`config.mk`:
```
export PLATFORM = asap7
export DESIGN_NAME = ex_stage_flat
export DESIGN_NICKNAME = d
export VERILOG_FILES = /design/src/rtl/ex_pkg.sv /design/src/rtl/ex_stage_if.sv /design/src/rtl/muldiv_unit.sv /design/src/rtl/ex_stage.sv /design/src/flat_wrapper.sv
export SDC_FILE = /design/constraint.sdc
export NUM_CORES = 1
export LEC_CHECK = 0
export ABC_AREA = 1
export BUFFER_PORTS_ARGS = -buffer_cell BUFx2_ASAP7_75t_R
export CAP_MARGIN = 10
export CORE_ASPECT_RATIO = 0.8
export CORE_MARGIN = 1
export CORE_UTILIZATION = 35
export CORNER = WC
export CTS_BUF_LIST = BUFx4_ASAP7_75t_R BUFx8_ASAP7_75t_R
export CTS_CLUSTER_SIZE = 8
export DETAILED_ROUTE_END_ITERATION = 16
export PLACE_DENSITY = 0.56
export SKIP_CTS_REPAIR_TIMING = 1
export SLEW_MARGIN = 10
export SYNTH_ARGS = -nofsm -noshare
export SYNTH_HDL_FRONTEND = slang
export SYNTH_HIERARCHICAL = 1
export SYNTH_MINIMUM_KEEP_SIZE = 0
export SYNTH_SLANG_ARGS = --single-unit
```
`constraint.sdc`:
```
# times in ps, capacitances in fF
create_clock -name CLK -period 1910 [get_ports CLK]
set_input_delay 191 -clock CLK [delete_from_list [all_inputs] [get_ports CLK]]
set_output_delay 191 -clock CLK [all_outputs]
set_load 10 [all_outputs]
```
`src/rtl/ex_pkg.sv`:
```
// Shared constants for the execute stage: ALU operation codes and datapath widths.
package ex_pkg;

   localparam int DATA_W   = 32;
   localparam int MD_ITERS = 32;
   localparam int REG_W    = 5;

   typedef enum logic [3:0] {
      ALU_ADD   = 4'd0,
      ALU_SUB   = 4'd1,
      ALU_AND   = 4'd2,
      ALU_OR    = 4'd3,
      ALU_XOR   = 4'd4,
      ALU_NOR   = 4'd5,
      ALU_SLT   = 4'd6,
      ALU_SLL   = 4'd7,
      ALU_SRL   = 4'd8,
      ALU_SRA   = 4'd9,
      ALU_LUI   = 4'd10,
      ALU_MULTU = 4'd11,
      ALU_DIVU  = 4'd12,
      ALU_MFHI  = 4'd13,
      ALU_MFLO  = 4'd14
   } alu_op_e;

   function automatic logic is_muldiv(input logic [3:0] op);
      return (op == ALU_MULTU) || (op == ALU_DIVU);
   endfunction

   function automatic logic is_hilo_read(input logic [3:0] op);
      return (op == ALU_MFHI) || (op == ALU_MFLO);
   endfunction

endpackage

```
`src/rtl/ex_stage_if.sv`:
```
// ID/EX inputs, write-back forwarding source and EX/MEM outputs of the execute stage.
interface ex_stage_if #(parameter int W = 32);

   logic          id_valid;
   logic          RegWrite_in;
   logic          MemtoReg_in;
   logic          MemRead_in;
   logic          MemWrite_in;
   logic [3:0]    alu_op;
   logic          alu_src;
   logic [W-1:0]  rs_data;
   logic [W-1:0]  rt_data;
   logic [W-1:0]  imm;
   logic [4:0]    shamt;
   logic [4:0]    rs;
   logic [4:0]    rt;
   logic [4:0]    write_register_in;
   logic          wb_RegWrite;
   logic [4:0]    wb_rd;
   logic [W-1:0]  wb_data;

   logic          stall;
   logic          md_busy;
   logic          ExRegWrite_out;
   logic          ExMemtoReg_out;
   logic          MemRead_out;
   logic          MemWrite_out;
   logic [W-1:0]  alu_result_out;
   logic [W-1:0]  write_data_out;
   logic [4:0]    write_reg_out;

   modport master (
      output id_valid, RegWrite_in, MemtoReg_in, MemRead_in, MemWrite_in, alu_op, alu_src,
             rs_data, rt_data, imm, shamt, rs, rt, write_register_in,
             wb_RegWrite, wb_rd, wb_data,
      input  stall, md_busy, ExRegWrite_out, ExMemtoReg_out, MemRead_out, MemWrite_out,
             alu_result_out, write_data_out, write_reg_out
   );

   modport slave (
      input  id_valid, RegWrite_in, MemtoReg_in, MemRead_in, MemWrite_in, alu_op, alu_src,
             rs_data, rt_data, imm, shamt, rs, rt, write_register_in,
             wb_RegWrite, wb_rd, wb_data,
      output stall, md_busy, ExRegWrite_out, ExMemtoReg_out, MemRead_out, MemWrite_out,
             alu_result_out, write_data_out, write_reg_out
   );

endinterface

```
`src/rtl/muldiv_unit.sv`:
```
// Iterative unsigned multiply (shift-add) and divide (restoring) with HI/LO result registers.
module muldiv_unit #(
   parameter int W         = 32,
   parameter int MD_CYCLES = W
) (
   input  logic          clk,
   input  logic          rst_n,
   input  logic          start,
   input  logic          op,
   input  logic [W-1:0]  a,
   input  logic [W-1:0]  b,
   output logic          busy,
   output logic [W-1:0]  hi,
   output logic [W-1:0]  lo
);

   localparam int CW = $clog2(MD_CYCLES + 1);

   logic [CW-1:0]   cnt_r;
   logic            op_r;
   logic [W-1:0]    opnd_r;
   logic [2*W-1:0]  work_r;
   logic [2*W-1:0]  work_nxt_s;
   logic [W:0]      add_s;
   logic [W:0]      sub_s;
   logic [2*W:0]    shl_s;
   logic [W-1:0]    hi_r;
   logic [W-1:0]    lo_r;

   // One iteration: work_r holds {partial, multiplier} or {remainder, dividend/quotient}.
   always_comb begin
      add_s = {1'b0, work_r[2*W-1:W]} + (work_r[0] ? {1'b0, opnd_r} : {(W+1){1'b0}});
      shl_s = {work_r, 1'b0};
      sub_s = shl_s[2*W:W] - {1'b0, opnd_r};
      if (op_r == 1'b0) begin
         work_nxt_s = {add_s, work_r[W-1:1]};
      end else if (sub_s[W] == 1'b0) begin
         work_nxt_s = {sub_s[W-1:0], shl_s[W-1:1], 1'b1};
      end else begin
         work_nxt_s = shl_s[2*W-1:0];
      end
   end

   // Operand capture, iteration counter and HI/LO commit on the final iteration.
   always_ff @(posedge clk or negedge rst_n) begin
      if (!rst_n) begin
         cnt_r  <= {CW{1'b0}};
         op_r   <= 1'b0;
         opnd_r <= {W{1'b0}};
         work_r <= {(2*W){1'b0}};
         hi_r   <= {W{1'b0}};
         lo_r   <= {W{1'b0}};
      end else if (start && (cnt_r == {CW{1'b0}})) begin
         cnt_r  <= CW'(MD_CYCLES);
         op_r   <= op;
         opnd_r <= b;
         work_r <= {{W{1'b0}}, a};
      end else if (cnt_r != {CW{1'b0}}) begin
         cnt_r  <= cnt_r - CW'(1);
         work_r <= work_nxt_s;
         if (cnt_r == CW'(1)) begin
            hi_r <= work_nxt_s[2*W-1:W];
            lo_r <= work_nxt_s[W-1:0];
         end
      end
   end

   assign busy = (cnt_r != {CW{1'b0}});
   assign hi   = hi_r;
   assign lo   = lo_r;

endmodule

```
`src/rtl/ex_stage.sv`:
```
// Execute stage: operand forwarding, ALU, multiply/divide hazard stall and the EX/MEM register.
module ex_stage
   import ex_pkg::*;
#(
   parameter int W         = ex_pkg::DATA_W,
   parameter int MD_CYCLES = ex_pkg::MD_ITERS
) (
   input logic        CLK,
   input logic        RST,
   ex_stage_if.slave  bus
);

   logic [W-1:0]  op_a_s;
   logic [W-1:0]  op_rt_s;
   logic [W-1:0]  op_b_s;
   logic [W-1:0]  alu_res_s;
   logic [W-1:0]  md_hi_s;
   logic [W-1:0]  md_lo_s;
   logic          ex_fwd_ok_s;
   logic          wb_fwd_ok_s;
   logic          is_md_s;
   logic          is_hilo_s;
   logic          md_busy_s;
   logic          md_start_s;
   logic          stall_s;

   logic          reg_write_r;
   logic          memto_reg_r;
   logic          mem_read_r;
   logic          mem_write_r;
   logic [W-1:0]  alu_result_r;
   logic [W-1:0]  write_data_r;
   logic [4:0]    write_reg_r;

   // A load in EX/MEM has no data yet, so it is never a forwarding source.
   assign ex_fwd_ok_s = reg_write_r & ~memto_reg_r & (write_reg_r != 5'd0);
   assign wb_fwd_ok_s = bus.wb_RegWrite & (bus.wb_rd != 5'd0);

   // Operand A forwarding, EX/MEM ahead of WB.
   always_comb begin
      if (ex_fwd_ok_s && (write_reg_r == bus.rs)) begin
         op_a_s = alu_result_r;
      end else if (wb_fwd_ok_s && (bus.wb_rd == bus.rs)) begin
         op_a_s = bus.wb_data;
      end else begin
         op_a_s = bus.rs_data;
      end
   end

   // rt forwarding, shared by operand B and store data.
   always_comb begin
      if (ex_fwd_ok_s && (write_reg_r == bus.rt)) begin
         op_rt_s = alu_result_r;
      end else if (wb_fwd_ok_s && (bus.wb_rd == bus.rt)) begin
         op_rt_s = bus.wb_data;
      end else begin
         op_rt_s = bus.rt_data;
      end
   end

   assign op_b_s = bus.alu_src ? bus.imm : op_rt_s;

   // ALU result selection.
   always_comb begin
      alu_res_s = {W{1'b0}};
      case (bus.alu_op)
         ALU_ADD:  alu_res_s = op_a_s + op_b_s;
         ALU_SUB:  alu_res_s = op_a_s - op_b_s;
         ALU_AND:  alu_res_s = op_a_s & op_b_s;
         ALU_OR:   alu_res_s = op_a_s | op_b_s;
         ALU_XOR:  alu_res_s = op_a_s ^ op_b_s;
         ALU_NOR:  alu_res_s = ~(op_a_s | op_b_s);
         ALU_SLT:  alu_res_s = {{(W-1){1'b0}}, ($signed(op_a_s) < $signed(op_b_s))};
         ALU_SLL:  alu_res_s = op_b_s << bus.shamt;
         ALU_SRL:  alu_res_s = op_b_s >> bus.shamt;
         ALU_SRA:  alu_res_s = $signed(op_b_s) >>> bus.shamt;
         ALU_LUI:  alu_res_s = {bus.imm[15:0], {(W-16){1'b0}}};
         ALU_MFHI: alu_res_s = md_hi_s;
         ALU_MFLO: alu_res_s = md_lo_s;
         default:  alu_res_s = {W{1'b0}};
      endcase
   end

   assign is_md_s    = is_muldiv(bus.alu_op);
   assign is_hilo_s  = is_hilo_read(bus.alu_op);
   assign stall_s    = bus.id_valid & md_busy_s & (is_md_s | is_hilo_s);
   assign md_start_s = bus.id_valid & ~md_busy_s & is_md_s;

   muldiv_unit #(.W(W), .MD_CYCLES(MD_CYCLES)) u_muldiv (
      .clk   (CLK),
      .rst_n (RST),
      .start (md_start_s),
      .op    (bus.alu_op == ALU_DIVU),
      .a     (op_a_s),
      .b     (op_rt_s),
      .busy  (md_busy_s),
      .hi    (md_hi_s),
      .lo    (md_lo_s)
   );

   // EX/MEM register; MULTU/DIVU retire into it as a bubble.
   always_ff @(posedge CLK or negedge RST) begin
      if (!RST) begin
         reg_write_r  <= 1'b0;
         memto_reg_r  <= 1'b0;
         mem_read_r   <= 1'b0;
         mem_write_r  <= 1'b0;
         alu_result_r <= {W{1'b0}};
         write_data_r <= {W{1'b0}};
         write_reg_r  <= 5'd0;
      end else if (!bus.id_valid || stall_s || is_md_s) begin
         reg_write_r  <= 1'b0;
         memto_reg_r  <= 1'b0;
         mem_read_r   <= 1'b0;
         mem_write_r  <= 1'b0;
         alu_result_r <= {W{1'b0}};
         write_data_r <= {W{1'b0}};
         write_reg_r  <= 5'd0;
      end else begin
         reg_write_r  <= bus.RegWrite_in;
         memto_reg_r  <= bus.MemtoReg_in;
         mem_read_r   <= bus.MemRead_in;
         mem_write_r  <= bus.MemWrite_in;
         alu_result_r <= alu_res_s;
         write_data_r <= op_rt_s;
         write_reg_r  <= bus.write_register_in;
      end
   end

   assign bus.stall          = stall_s;
   assign bus.md_busy        = md_busy_s;
   assign bus.ExRegWrite_out = reg_write_r;
   assign bus.ExMemtoReg_out = memto_reg_r;
   assign bus.MemRead_out    = mem_read_r;
   assign bus.MemWrite_out   = mem_write_r;
   assign bus.alu_result_out = alu_result_r;
   assign bus.write_data_out = write_data_r;
   assign bus.write_reg_out  = write_reg_r;

endmodule

```
`src/flat_wrapper.sv`:
```
// flat-port wrapper written by rule: the top's interface ports become plain ports
module ex_stage_flat import ex_pkg::*;
#(
   parameter int W         = ex_pkg::DATA_W,
   parameter int MD_CYCLES = ex_pkg::MD_ITERS
)
  (CLK, RST, bus_id_valid, bus_RegWrite_in, bus_MemtoReg_in, bus_MemRead_in, bus_MemWrite_in, bus_alu_op, bus_alu_src, bus_rs_data, bus_rt_data, bus_imm, bus_shamt, bus_rs, bus_rt, bus_write_register_in, bus_wb_RegWrite, bus_wb_rd, bus_wb_data, bus_stall, bus_md_busy, bus_ExRegWrite_out, bus_ExMemtoReg_out, bus_MemRead_out, bus_MemWrite_out, bus_alu_result_out, bus_write_data_out, bus_write_reg_out);
  ex_stage_if #(.W(W)) bus_i ();
  input logic CLK;
  input logic RST;
  input wire logic [$bits(bus_i.id_valid)-1:0] bus_id_valid;
  input wire logic [$bits(bus_i.RegWrite_in)-1:0] bus_RegWrite_in;
  input wire logic [$bits(bus_i.MemtoReg_in)-1:0] bus_MemtoReg_in;
  input wire logic [$bits(bus_i.MemRead_in)-1:0] bus_MemRead_in;
  input wire logic [$bits(bus_i.MemWrite_in)-1:0] bus_MemWrite_in;
  input wire logic [$bits(bus_i.alu_op)-1:0] bus_alu_op;
  input wire logic [$bits(bus_i.alu_src)-1:0] bus_alu_src;
  input wire logic [$bits(bus_i.rs_data)-1:0] bus_rs_data;
  input wire logic [$bits(bus_i.rt_data)-1:0] bus_rt_data;
  input wire logic [$bits(bus_i.imm)-1:0] bus_imm;
  input wire logic [$bits(bus_i.shamt)-1:0] bus_shamt;
  input wire logic [$bits(bus_i.rs)-1:0] bus_rs;
  input wire logic [$bits(bus_i.rt)-1:0] bus_rt;
  input wire logic [$bits(bus_i.write_register_in)-1:0] bus_write_register_in;
  input wire logic [$bits(bus_i.wb_RegWrite)-1:0] bus_wb_RegWrite;
  input wire logic [$bits(bus_i.wb_rd)-1:0] bus_wb_rd;
  input wire logic [$bits(bus_i.wb_data)-1:0] bus_wb_data;
  output wire logic [$bits(bus_i.stall)-1:0] bus_stall;
  output wire logic [$bits(bus_i.md_busy)-1:0] bus_md_busy;
  output wire logic [$bits(bus_i.ExRegWrite_out)-1:0] bus_ExRegWrite_out;
  output wire logic [$bits(bus_i.ExMemtoReg_out)-1:0] bus_ExMemtoReg_out;
  output wire logic [$bits(bus_i.MemRead_out)-1:0] bus_MemRead_out;
  output wire logic [$bits(bus_i.MemWrite_out)-1:0] bus_MemWrite_out;
  output wire logic [$bits(bus_i.alu_result_out)-1:0] bus_alu_result_out;
  output wire logic [$bits(bus_i.write_data_out)-1:0] bus_write_data_out;
  output wire logic [$bits(bus_i.write_reg_out)-1:0] bus_write_reg_out;
  assign bus_i.id_valid = bus_id_valid;
  assign bus_i.RegWrite_in = bus_RegWrite_in;
  assign bus_i.MemtoReg_in = bus_MemtoReg_in;
  assign bus_i.MemRead_in = bus_MemRead_in;
  assign bus_i.MemWrite_in = bus_MemWrite_in;
  assign bus_i.alu_op = bus_alu_op;
  assign bus_i.alu_src = bus_alu_src;
  assign bus_i.rs_data = bus_rs_data;
  assign bus_i.rt_data = bus_rt_data;
  assign bus_i.imm = bus_imm;
  assign bus_i.shamt = bus_shamt;
  assign bus_i.rs = bus_rs;
  assign bus_i.rt = bus_rt;
  assign bus_i.write_register_in = bus_write_register_in;
  assign bus_i.wb_RegWrite = bus_wb_RegWrite;
  assign bus_i.wb_rd = bus_wb_rd;
  assign bus_i.wb_data = bus_wb_data;
  assign bus_stall = bus_i.stall;
  assign bus_md_busy = bus_i.md_busy;
  assign bus_ExRegWrite_out = bus_i.ExRegWrite_out;
  assign bus_ExMemtoReg_out = bus_i.ExMemtoReg_out;
  assign bus_MemRead_out = bus_i.MemRead_out;
  assign bus_MemWrite_out = bus_i.MemWrite_out;
  assign bus_alu_result_out = bus_i.alu_result_out;
  assign bus_write_data_out = bus_i.write_data_out;
  assign bus_write_reg_out = bus_i.write_reg_out;
  ex_stage #(.W(W), .MD_CYCLES(MD_CYCLES)) u_core (.CLK(CLK), .RST(RST), .bus(bus_i));
endmodule
```
==> run summary, run 1 <==
The netlist area before placement came out at slightly below 500 sq um. The combinational cell fraction of total power came out at 0.699. The latest clock arrival within the worst-skew pair came out at about 130 ps. The clock slew seen by the registers of the worst setup and hold paths came out at 20 ps.

Of the total power, registers draw 0.196. The worst slack at placement is between 500 and 600 ps. Counting I/O delays and the setup requirement, the final critical path takes between 1000 and 1500 ps. The level count of the clock H-tree came out at 2. The area used by sequential logic in the layout came out at 91.0 sq um. In the detailed route, the total length drawn on M3 is just under 8 mm.

Detailed routing inserted a total of ~43000 vias. The share of total power dissipated in the clock network is 0.105. The maximum resistive drop on vdd is just over 0.001 V. The number of iterations in the first detailed-routing pass is 6. Ranked by total cell area, the synthesized netlist is headed by DFFASRHQNx1_ASAP7_75t_R, AOI21x1_ASAP7_75t_R, NAND2x1_ASAP7_75t_R, OAI21x1_ASAP7_75t_R, NOR2x1_ASAP7_75t_R. The finished cells cover roughly 530 sq um.

The total routed wirelength is about 19 mm. The number of core rows is ~120. In the synthesized netlist the dominant register cell turns out to be DFFASRHQNx1_ASAP7_75t_R. The relative max-transition margin came out at 0.127. The total routing usage reported by global routing came out at 0.142. The width of the die is about 44 um. After detailed routing, the number of remaining DRC violations is 0. Counting flops with an async set or reset pin after synthesis yields a share of 1.00. The post-placement cell area is between 500 and 600 sq um. The path class of the tightest hold or removal check is in2async.

The number of library cell types mapped by synthesis came out at 46. The share of layout cells above drive strength 1 is 0.185. The final clock skew is 13.3 ps. The internal cell power came out at 502 uW. At the end of routability-driven placement, the weighted congestion stood at approximately 0.74.

The maximum number of pins on one net before global-route repair is 79. The count of endpoints failing hold in the final timing report came out at 0. The analysis attributes to net switching a power of roughly 580 uW. The worst setup path is of the in2reg kind. The largest total area in the synthesized netlist belongs to DFFASRHQNx1_ASAP7_75t_R. The final worst-path setup slack came out at about 580 ps. The flow ran to the end, and the final reports show no timing, DRC or antenna violations.

The placeable core area is between 0.001 and 0.0015 sq mm. The remaining antenna violation count came out at 0. The number of flip-flops and latches in the synthesized netlist is 240. Averaged over all synthesized cells, the footprint is between 0.1 and 0.15 sq um.

The number of buffers and inverters on the critical path is 2. For this design the ratio of total power to cell area is about 2000 mW/mm^2. The maximum count of clock buffers along a single path is 3. The delay of the slowest cell on the worst path is roughly 150 ps.

The layout filler cell count came out at 7363. The number of clock buffers added by TritonCTS is 39. The final number of max-transition violations came out at 0. The die covers 0.00157 sq mm. The detailed-route vias per instance is ~8.3.

The M4 wire length came out at between 3 and 4 mm. The static leakage is 5.31 uW. After the last flow step, the layout net total stands at 5069. In this run the worst path has a maximum fanout of 28.

The routed length per placed instance is roughly 3.7 um. Setup repair after global routing left no endpoint under its margin. Of the available clock period, the critical path in the final layout requires 0.694. The floorplan step set the die height to approximately 36 um. Global routing finished with a remaining overflow of 0.

The element type at the critical path end is a register. Across the run, the number of max-cap violations was 0. The slowest stage of the critical path is the BUFx2_ASAP7_75t_R cell. The power after layout is roughly 1100 uW. TritonCTS built the clock tree. The total half-perimeter wirelength after legalization and detailed placement is 16.0 mm. The signal on the critical path passes through BUFx2 -> XOR2x2 -> NOR2x1 -> NAND3x2 -> BUFx2 -> AND2x2 -> OAI21x1 -> OAI21x1 -> NOR2x1 -> NOR2x1 -> OAI21x1 -> AOI21x1 -> NOR2x1 -> OAI21x1 -> NAND2x1 -> AO221x1 -> FAx1 -> OA211x2 -> AND3x1 -> AND3x1 -> NAND2x1 -> AOI21x1 -> AOI21x1. The post-route core utilization is 0.376. The number of violations reported at the end of detailed-routing iteration 0 is 892.

Setup total negative slack on the finished layout was measured at 0 ps. The achievable frequency came out at around 750 MHz. During I/O placement, the number of pins put on the boundary was 241. The clock drives 240 sinks. During synthesis, Yosys emitted a total of 34 warnings.

The fraction of post-synthesis cell area in the top cell type by area is 0.183. STA classifies the critical path startpoint as an input pin. The required time at the worst-slack endpoint came out at roughly 2000 ps. The signal arrival time at the worst endpoint came out at between 1000 and 1500 ps. The repair_antennas step left the layout with diodes totalling 0. The area growth from synthesis to layout is 6.61%. The via count of the first global-routing pass came out at between 30000 and 40000. The share of the Yosys chip area taken by registers is 0.183.

Grouping stages by cell kind, the critical path spends the most delay in simple AND/OR/NAND/NOR gates. The area of combinational cells with multiple inputs came out at roughly 360 sq um. The highest layer touched by signal routing is M7. The post-synthesis instance total is around 4500.

The transition time of the tightest slew-check pin came out at ~280 ps. For this configuration, the core starts out at a cell density of 0.352. The clock tree root buffer cell is BUFx8_ASAP7_75t_R. The total routed wire length on the M2 layer came out at roughly 7 mm. The count of buffers from port buffering is 240.

The switching fraction of total power came out at 0.532. The final count of negative-setup-slack endpoints is 0. The wire length of the first global-routing pass came out at between 20 and 30 mm.
power groups by stage:
stage	clock network (uW)	logic, uW	registers, uW
2_1_floorplan	0	657	197
3_3_place_gp	0	745	214
3_5_place_dp	0	747	214
4_1_cts	114	749	212
5_1_grt	120	788	215
6_report	114	757	212
layout make-up:
type,count,share of cell area
Timing Repair Buffer,289,0.0412
Inverter,668,0.0565
Sequential cell,240,0.172
Multi-Input combinational cell,3421,0.677
Clock buffer,50,0.0157
Clock inverter,6,0.000716
Tap cell,311,0.0171
Tie cell,240,0.0198
cells in the mapped netlist, types with 2 or more instances:
master,number
AND3x1_ASAP7_75t_R,47
XNOR2x1_ASAP7_75t_R,4
OAI21x1_ASAP7_75t_R,459
OR4x1_ASAP7_75t_R,6
OA211x2_ASAP7_75t_R,9
XOR2x2_ASAP7_75t_R,113
OR2x2_ASAP7_75t_R,9
AOI21x1_ASAP7_75t_R,580
AO221x1_ASAP7_75t_R,38
NOR2x1_ASAP7_75t_R,595
BUFx3_ASAP7_75t_R,28
INVx1_ASAP7_75t_R,647
NAND2x1_ASAP7_75t_R,685
BUFx4f_ASAP7_75t_R,5
NOR3x1_ASAP7_75t_R,29
AO32x1_ASAP7_75t_R,23
OA22x2_ASAP7_75t_R,6
INVx2_ASAP7_75t_R,19
OAI22x1_ASAP7_75t_R,9
DFFASRHQNx1_ASAP7_75t_R,240
AND4x1_ASAP7_75t_R,3
BUFx2_ASAP7_75t_R,160
NAND3x1_ASAP7_75t_R,45
OR3x1_ASAP7_75t_R,42
AND2x2_ASAP7_75t_R,221
AO21x1_ASAP7_75t_R,294
MAJx2_ASAP7_75t_R,25
NAND3x2_ASAP7_75t_R,2
BUFx4_ASAP7_75t_R,4
AOI22x1_ASAP7_75t_R,9
TIEHIx1_ASAP7_75t_R,2
AOI221x1_ASAP7_75t_R,5
AOI211x1_ASAP7_75t_R,11
OA21x2_ASAP7_75t_R,65
NAND2x2_ASAP7_75t_R,18
NOR2x2_ASAP7_75t_R,18
FAx1_ASAP7_75t_R,4
BUFx12f_ASAP7_75t_R,3
BUFx6f_ASAP7_75t_R,10
XNOR2x2_ASAP7_75t_R,44
flip-flops by register name, summed over array words and instances (netlist names):
register / cells
u_core/u_muldiv/hi: 32
u_core/u_muldiv/work_r: 64
u_core/bus.MemWrite_out: 1
u_core/bus.ExMemtoReg_out: 1
u_core/u_muldiv/op_r: 1
u_core/u_muldiv/opnd_r: 32
u_core/bus.alu_result_out: 32
u_core/bus.write_data_out: 32
u_core/bus.ExRegWrite_out: 1
u_core/u_muldiv/cnt_r: 6
u_core/bus.write_reg_out: 5
u_core/u_muldiv/lo: 32
u_core/bus.MemRead_out: 1
path summary, 6_finish.rpt:
path	from	to	slack [ps]	depth (start not counted)
max in group asynchronous	RST	u_core/u_muldiv/hi[16]	1478	3
min reg2reg	u_core/u_muldiv/lo[0]	u_core/u_muldiv/lo[0]	84	1
min	RST	u_core/bus.write_data_out[6]	71	1
min in group CLK	u_core/u_muldiv/lo[0]	u_core/u_muldiv/lo[0]	84	1
max	bus_wb_rd[0]	u_core/bus.alu_result_out[31]	584	23
max reg2reg	u_core/bus.write_reg_out[0]	u_core/bus.alu_result_out[31]	697	23
layer usage:
metal | track usage | vias up
M7 | 0.000740 | -
M4 | 0.0995 | 484
M3 | 0.244 | 3637
M6 | 0.00546 | 12
M5 | 0.0283 | 48
M1 | - | 15100
M2 | 0.326 | 24200
through the flow:
stage / instances / hold slack, ps
finish: 5225 / 70.6
global route: 5225 / 61.9
CTS: 5225 / 66.0
detailed placement: 5169 / 82.4
global placement: 5169 / 81.3
floorplan: 4780 / 79.1
logic make-up after synthesis:
kind of cell    Yosys count  share of synthesized area
other cells               2                   0.000176
flops                   240                      0.183
compound gates         1509                      0.341
buf+inv                 879                     0.0948
fa+ha+maj                29                    0.00825
simple gates           1722                      0.320
xor+xnor                161                     0.0521
cell usage in the layout (no fill, tap or decap), types with 23 or more instances in the layout:
cell | synthesis | routed
AND2x2_ASAP7_75t_R | 221 | 221
AND3x1_ASAP7_75t_R | 47 | 47
AO21x1_ASAP7_75t_R | 294 | 294
AO221x1_ASAP7_75t_R | 38 | 38
AO32x1_ASAP7_75t_R | 23 | 23
AOI21x1_ASAP7_75t_R | 580 | 580
BUFx2_ASAP7_75t_R | 160 | 266
BUFx8_ASAP7_75t_R | 0 | 45
DFFASRHQNx1_ASAP7_75t_R | 240 | 240
INVx1_ASAP7_75t_R | 647 | 635
INVx2_ASAP7_75t_R | 19 | 29
MAJx2_ASAP7_75t_R | 25 | 25
NAND2x1_ASAP7_75t_R | 685 | 685
NAND3x1_ASAP7_75t_R | 45 | 45
NOR2x1_ASAP7_75t_R | 595 | 595
NOR3x1_ASAP7_75t_R | 29 | 29
OA21x2_ASAP7_75t_R | 65 | 65
OAI21x1_ASAP7_75t_R | 459 | 459
OR3x1_ASAP7_75t_R | 42 | 42
TIEHIx1_ASAP7_75t_R | 2 | 240
XNOR2x2_ASAP7_75t_R | 44 | 44
XOR2x2_ASAP7_75t_R | 113 | 113
(Power assumes the default switching activity.)
==> run 2: changes to the inputs <==
- ABC_AREA: 1 -> 0
- clock period: 1910 -> 1258 ps (I/O delays scaled with it)
==> run summary, run 2 <==
Of the synthesized area, sequential elements account for 0.177. The flip-flop count of the largest register after layout came out at 64. The latest clock arrival within the worst-skew pair is between 100 and 150 ps.

The number of max-cap violations is 0. Setup repair after global routing left no endpoint under its margin. The final clock skew came out at 14.6 ps. The combined buffer and inverter count along the critical path came out at 3. The remaining antenna violation count is 0.

The via count of the first global-routing pass is about 38000. In the layout the commonest cells are AO21x1_ASAP7_75t_R, BUFx2_ASAP7_75t_R, AND2x2_ASAP7_75t_R. In this run the power spent charging and discharging nets is ~850 uW.

The die height came out at about 36 um. The final number of max-transition violations came out at 0. By instance count, the leading cell after synthesis is AO21x1_ASAP7_75t_R.

The congestion estimate from routability-driven global placement came to approximately 0.7. The netlist area before placement came out at 513 sq um. The achievable frequency came out at roughly 820 MHz.

Walking the worst path, the cells encountered are AND5x1 -> NOR3x1 -> BUFx5 -> AND3x1 -> AO31x2 -> INVx2 -> OR3x1 -> AND2x2 -> OR4x1 -> OR3x1 -> AO21x1 -> NAND2x1 -> AO221x1 -> AO22x1 -> FAx1 -> INVx1 -> AO221x1 -> OR4x1 -> AO221x1 -> AO32x1 -> AO21x1. The delay of the slowest cell on the worst path is between 100 and 150 ps. Summed over all cells, the static leakage comes to ~5.6 uW.

For this design, the slowest cell found on the critical path is DFFASRHQNx1_ASAP7_75t_R. The wire length of the first global-routing pass came out at 27.7 mm. The sum of negative setup slack is 0 ps.

The effective utilization at floorplan is 0.353. The peak fanout along the critical path came out at 32. The register-to-register path setup slack came out at 36 ps. The path type of the worst setup path is reg2reg.

Counting the buffers created by CTS gives 38. The aggregate global routing overflow is 0. The CTS sink count is 240.

The relative max-transition margin is 0.115. The fraction of post-synthesis cell area in the top cell type by area came out at 0.177. The combinational cell fraction of total power is 0.710. The portion of total power attributed to sequential cells is 0.198. Setup violations remaining at the end of the flow were counted as 0. The routed length per placed instance came out at 4.23 um. The required time at the worst-slack endpoint came out at ~1400 ps. The detailed-route vias per instance came out at 9.77. Summed over all instances, the cell type with the most area after synthesis is DFFASRHQNx1_ASAP7_75t_R. Of all flip-flops after synthesis, the portion carrying an async set or reset was 1.00. The tree is rooted in a BUFx8_ASAP7_75t_R. Buffers placed on the I/O ports in this run total between 200 and 250. The path with the worst hold slack has its endpoint at u_core/bus.write_reg_out[0].

The floorplan step defined a core boundary enclosing approximately 0.0015 sq mm. Leaving out fill and tap cells, the most frequent cell in the layout is AO21x1_ASAP7_75t_R. The share of the clock period used by the worst path is 0.971. The flow ran to the end, and the final reports show no timing, DRC or antenna violations. The count of vias placed by the detailed router came out at about 48000.

The H-tree was split into 2 levels. The count of endpoints failing hold in the final timing report came out at 0. The minimum clock period came out at 1222 ps. The switching fraction of total power came out at 0.456. The number of remaining DRC errors came out at 0. Among all flip-flop cells after synthesis, the most frequent one is DFFASRHQNx1_ASAP7_75t_R. The post-route core utilization is 0.375.

The synthesized design contains between 200 and 250 register bits. The synthesis-to-layout area growth came out at 6.26%. The number of iterations in the first detailed-routing pass came out at 5. Yosys attributes the largest share of cell area to DFFASRHQNx1_ASAP7_75t_R, AO21x1_ASAP7_75t_R, AND2x2_ASAP7_75t_R, XNOR2x2_ASAP7_75t_R, AO31x2_ASAP7_75t_R. The number of top-level pins came out at approximately 240.

After legalization and detailed placement, the total HPWL measured between 15 and 20 mm. The antenna diode count is 0. The kind of cell with the highest combined delay along the critical path is simple AND/OR/NAND/NOR gates. By count the netlist is led by AO21x1_ASAP7_75t_R, AND2x2_ASAP7_75t_R, INVx1_ASAP7_75t_R, OR3x1_ASAP7_75t_R, BUFx2_ASAP7_75t_R. The worst setup path is captured at a register. The average instance area after synthesis is approximately 0.12 sq um. The total routed wirelength is just over 20 mm.

For this run, the number of Yosys warnings is 34. The post-placement cell area is ~540 sq um. The transition time of the tightest slew-check pin is roughly 280 ps. The maximum resistive drop on vdd is ~0.0016 V. The worst hold margin came out at 25.3 ps.

The logic depth of the worst register-to-register path came out at 21. The total routing usage reported by global routing came out at 0.145. In this run, distinct cell masters in the synthesized netlist total between 50 and 60. The layout net count is roughly 4700. Internal power comes to 1000 uW.

Among the stages of the critical path, the cell type that occurs most often is AO221x1_ASAP7_75t_R. The register bank with the most flops is u_core/u_muldiv/work_r. Along the worst hold path, the cell count comes to 2. The signal arrival time at the worst endpoint is roughly 1300 ps. The tightest min-delay check is of the in2reg type. The worst slack at placement came out at roughly 37 ps. In the final layout, the share of cells above drive strength 1 is 0.404. The width of the die came out at between 40 and 50 um.

The post-route cell area came out at around 550 sq um. The final worst-path setup slack came out at about 36 ps. STA classifies the critical path startpoint as a register.

The clock slew seen by the registers of the worst setup and hold paths came out at around 23 ps. The proportion of power drawn by the clock network is 0.092. The first routing iteration left roughly 1500 violations. The number of core rows is approximately 130. TritonCTS built the clock tree.

The launch instance of the worst min-delay path is bus_write_register_in[0]. The maximum count of clock buffers along a single path came out at 3. The power density of the placed cells came out at around 3400 mW/mm^2. The post-synthesis instance total came out at roughly 4200. The maximum number of pins on one net before global-route repair came out at ~100.

The capturing point of the worst reg2reg path is u_core/bus.alu_result_out[31]. The die covers approximately 0.0016 sq mm. In this run the critical register-to-register path is launched from u_core/bus.write_reg_out[0].
-- run 2: stage by stage --
step                      total power, uW  std cells
after floorplan                      1480       4475
after global placement               1650       4842
after detailed placement             1660       4842
after CTS                            1830       4896
after global routing                 1910       4900
final                                1850       4900
-- run 2: how the worst max path moves through the flow --
stage | from | cells after the start | slack [ps] | end
final | u_core/bus.write_reg_out[0] | 21 | 36 | u_core/bus.alu_result_out[31]
after floorplan | u_core/bus.ExMemtoReg_out | 22 | 124 | u_core/bus.alu_result_out[31]
after global routing | u_core/bus.write_reg_out[0] | 21 | 12 | u_core/bus.alu_result_out[31]
after CTS | u_core/bus.write_reg_out[0] | 21 | 56 | u_core/bus.alu_result_out[31]
after global placement | bus_wb_rd[4] | 21 | 46 | u_core/bus.alu_result_out[31]
after detailed placement | bus_wb_rd[4] | 21 | 37 | u_core/bus.alu_result_out[31]
-- run 2: layout make-up --
cell class              instances  area [sq um]
flip-flops and latches        240          91.0
multi-input cells            3327           380
clock inverters                 6         0.787
clock buffers                  48          7.89
repair buffers                393          31.2
well taps                     316          9.21
inverters                     330          15.0
tie cells                     240          10.5
fillers                      7314           910
-- run 2: kinds of logic (layout without fill, tap and decap cells) --
| kind of cell | count (synthesis) | in the layout | synth area share |
|---|---|---|---|
| compound gates | 1527 | 1527 | 0.380 |
| simple gates | 1486 | 1486 | 0.266 |
| buf+inv | 668 | 777 | 0.0824 |
| flops | 240 | 240 | 0.177 |
| xor+xnor | 225 | 225 | 0.0706 |
| fa+ha+maj | 89 | 89 | 0.0233 |
| other cells | 2 | 240 | 0.000170 |
-- run 2: worst reg2reg max path: stages, from the launching register on --
cell and delay, ps:
DFFASRHQNx1_ASAP7_75t_R 123, AND5x1_ASAP7_75t_R 64, NOR3x1_ASAP7_75t_R 62, BUFx5_ASAP7_75t_R 96
AND3x1_ASAP7_75t_R 67, AO31x2_ASAP7_75t_R 50, INVx2_ASAP7_75t_R 26, OR3x1_ASAP7_75t_R 58
AND2x2_ASAP7_75t_R 55, OR4x1_ASAP7_75t_R 76, OR3x1_ASAP7_75t_R 58, AO21x1_ASAP7_75t_R 43
NAND2x1_ASAP7_75t_R 32, AO221x1_ASAP7_75t_R 44, AO22x1_ASAP7_75t_R 41, FAx1_ASAP7_75t_R 63
INVx1_ASAP7_75t_R 22, AO221x1_ASAP7_75t_R 47, OR4x1_ASAP7_75t_R 58, AO221x1_ASAP7_75t_R 52
AO32x1_ASAP7_75t_R 47, AO21x1_ASAP7_75t_R 34
-- run 2: power by group through the flow --
stage | combinational (uW) | sequential (uW) | clock, uW
after floorplan | 1180 | 301 | 0
after global placement | 1290 | 367 | 0
after detailed placement | 1290 | 367 | 0
after CTS | 1290 | 364 | 171
after global routing | 1360 | 371 | 180
final | 1320 | 366 | 171
-- run 2: layer usage --
layer | vias to the layer above | wire, um | part of all wire | global-route usage
M1 | 15900 | - | - | -
M2 | 26700 | 7440 | 0.36 | 0.339
M3 | 4752 | 8490 | 0.41 | 0.246
M4 | 529 | 3980 | 0.19 | 0.0999
M5 | 59 | 706 | 0.034 | 0.0308
M6 | 2 | 108 | 0.0052 | 0.00506
M7 | - | 5 | 0.00024 | 0
==> run 3: changes to the inputs <==
- BUFFER_PORTS_ARGS: -buffer_cell BUFx2_ASAP7_75t_R -> not set
- DONT_BUFFER_PORTS: not set -> 1
- PLACE_DENSITY: 0.56 -> 0.54
==> run summary, run 3 (synthesis results as in run 2) <==
The flow ran to the end, and the final reports show no timing, DRC or antenna violations. After detailed routing, the wire length on M2 is approximately 7.3 mm. The register-to-register path setup slack came out at about 18 ps. The element type at the critical path end is a register. STA classifies the critical path startpoint as a register. The routed length per placed instance is around 4.5 um. The library cells used most frequently in the layout, excluding fill and tap cells, are AO21x1_ASAP7_75t_R, AND2x2_ASAP7_75t_R, INVx1_ASAP7_75t_R. The power density of the placed cells is ~3500 mW/mm^2. The number of max-cap violations is 0. The floorplan step defined a die boundary enclosing between 0.0015 and 0.002 sq mm. The logic depth of the worst register-to-register path is 22.

Signal routing reaches up to M7. The wire length of the first global-routing pass came out at between 20 and 30 mm. After detailed routing, the M4 layer carries 4.15 mm of wire. The relative max-transition margin came out at 0.168. The total routing usage reported by global routing is 0.147. The number of buffers created by CTS came out at 39.

The area growth from synthesis to layout is 2.54%. The achievable frequency is between 800 and 900 MHz. IR analysis of the VDD net gives a maximum drop of approximately 0.0016 V. For the final routed database, the setup TNS stands at 0 ps.

The number of iterations in the first detailed-routing pass is 6. The required time at the worst-slack endpoint came out at roughly 1400 ps. The minimum clock period is between 1000 and 1500 ps. The layout filler cell count is ~7100. The aggregate global routing overflow is 0. The number of top-level pins is around 240. The critical path starts at u_core/bus.write_reg_out[0]. Setup violations remaining at the end of the flow were counted as 0. The latest clock arrival within the worst-skew pair is ~130 ps. The share of total power dissipated in combinational logic is 0.703.

The internal cell power is 996 uW. The portion of total power attributed to sequential cells is 0.200. Data arrives at the worst endpoint at roughly 1400 ps. In the final layout, the share of cells above drive strength 1 is 0.368. The share of the clock period used by the worst path is 0.986.

The transition time of the tightest slew-check pin came out at ~270 ps. The number of antenna diodes in the final layout is 0. The net switching power is ~840 uW.

The total routed wirelength is around 21 mm. The register with the most flip-flops in the layout has 64 of them. The CTS sink count came out at 240.

The via count of the first global-routing pass is between 30000 and 40000. After detailed routing, the number of remaining DRC violations is 0. The width of the die is approximately 45 um. The effective utilization at floorplan is 0.353. The worst register-to-register path begins at u_core/bus.write_reg_out[0]. The post-route cell area came out at around 530 sq um. Across all hold checks on the routed design, the worst slack comes to about 13 ps. The level count of the clock H-tree is 2. The placeable core area is about 0.0015 sq mm. The most common cell after layout, fill and taps aside is AO21x1_ASAP7_75t_R. The M3 wirelength from detailed routing came out at between 8 and 9 mm. The total half-perimeter wirelength after legalization and detailed placement came out at ~17 mm. u_core/u_muldiv/work_r holds more flip-flops than any other register. Input and output buffers added on the ports amount to 0.

The final weighted congestion in routability-driven placement is roughly 0.71. The area of combinational cells with multiple inputs came out at between 300 and 400 sq um. In this run the critical register-to-register path is captured at u_core/bus.alu_result_out[31].

The critical path is of the reg2reg type. The final layout contains between 4000 and 5000 nets. Setup repair after global routing left no endpoint under its margin. The power after layout is roughly 1800 uW. The area used by sequential logic in the layout came out at slightly above 90 sq um. The clock passes through at most 3 buffers. The die height is 36.2 um. The number of violations reported at the end of detailed-routing iteration 0 is between 1000 and 1500. The count of nets left with antenna violations once routing finished came out at 0. The static leakage is around 5.3 uW. The cell count after placement is 4557. Once layout is complete, the cells apart from fillers number ~4600. The count of endpoints failing hold in the final timing report is 0.

The detailed-route vias per instance is just over 10. Clock-pin slew was measured on the worst setup and hold paths at ~22 ps. The final number of max-transition violations is 0. The tightest min-delay check is of the in2async type. The maximum number of pins on one net before global-route repair is roughly 170.

The post-placement cell area is roughly 510 sq um. Across all layers, the routed design uses 46800 vias. The clock tree from TritonCTS is done. The proportion of power drawn by the clock network came out at 0.097. The final clock skew is about 16 ps.

In this run the core area contains around 130 standard-cell rows. Of the total power, the share spent switching nets is 0.455. Clock tree synthesis selected as its root buffer the cell BUFx8_ASAP7_75t_R. Along the worst path, the maximum fanout reaches 16.
[run 3: power by group through the flow]
stage / registers (uW) / clock network (uW) / logic, uW
after global placement: 369 / 0 / 1270
after floorplan: 301 / 0 / 1180
after global routing: 372 / 186 / 1330
after detailed placement: 368 / 0 / 1270
after CTS: 366 / 179 / 1270
final: 368 / 177 / 1290
[run 3: worst max-delay path by stage]
stage | to | slack [ps] | cells past startpoint
floorplan | u_core/bus.alu_result_out[31] | 124 | 22
global placement | u_core/bus.alu_result_out[31] | 41 | 22
detailed placement | u_core/bus.alu_result_out[31] | 34 | 21
CTS | u_core/bus.alu_result_out[31] | 24 | 22
global route | u_core/bus.alu_result_out[31] | 0.1 | 22
finish | u_core/bus.alu_result_out[31] | 18 | 22
[run 3: cell type report]
type	instances	area share
tap	316	0.0175
timing repair buffer	127	0.0224
multi-input combinational	3327	0.722
clock buffer	50	0.0159
tie	240	0.0200
sequential	240	0.173
inverter	330	0.0284
clock inverter	7	0.00108
[run 3: routing by layer]
layer / GRT usage / vias to the layer above
M1: - / 15300
M2: 0.332 / 26100
M3: 0.248 / 4733
M4: 0.109 / 526
M5: 0.0359 / 80
M6: 0.00598 / 4
M7: 0 / -
[run 3: critical path: stages, from the launching register on]
cell                     delay, ps
DFFASRHQNx1_ASAP7_75t_R        104
BUFx6f_ASAP7_75t_R              41
XOR2x2_ASAP7_75t_R              50
AND5x2_ASAP7_75t_R              79
BUFx5_ASAP7_75t_R               69
AO31x2_ASAP7_75t_R              41
AO31x2_ASAP7_75t_R              47
AND2x2_ASAP7_75t_R              51
INVx2_ASAP7_75t_R               40
OA211x2_ASAP7_75t_R             61
OR4x1_ASAP7_75t_R               61
AO221x1_ASAP7_75t_R             70
AO21x1_ASAP7_75t_R              48
NAND2x1_ASAP7_75t_R             33
AO221x1_ASAP7_75t_R             45
AO22x1_ASAP7_75t_R              43
FAx1_ASAP7_75t_R                66
INVx1_ASAP7_75t_R               24
AO221x1_ASAP7_75t_R             48
OR4x1_ASAP7_75t_R               59
AO221x1_ASAP7_75t_R             50
AO32x1_ASAP7_75t_R              46
AO21x1_ASAP7_75t_R              34
[run 3: through the flow]
step,utilization,worst slack [ps]
6_report,0.362,17.7
5_1_grt,0.362,0.130
2_1_floorplan,-,124
3_3_place_gp,0.354,41.4
4_1_cts,0.360,24.2
3_5_place_dp,0.354,34.3
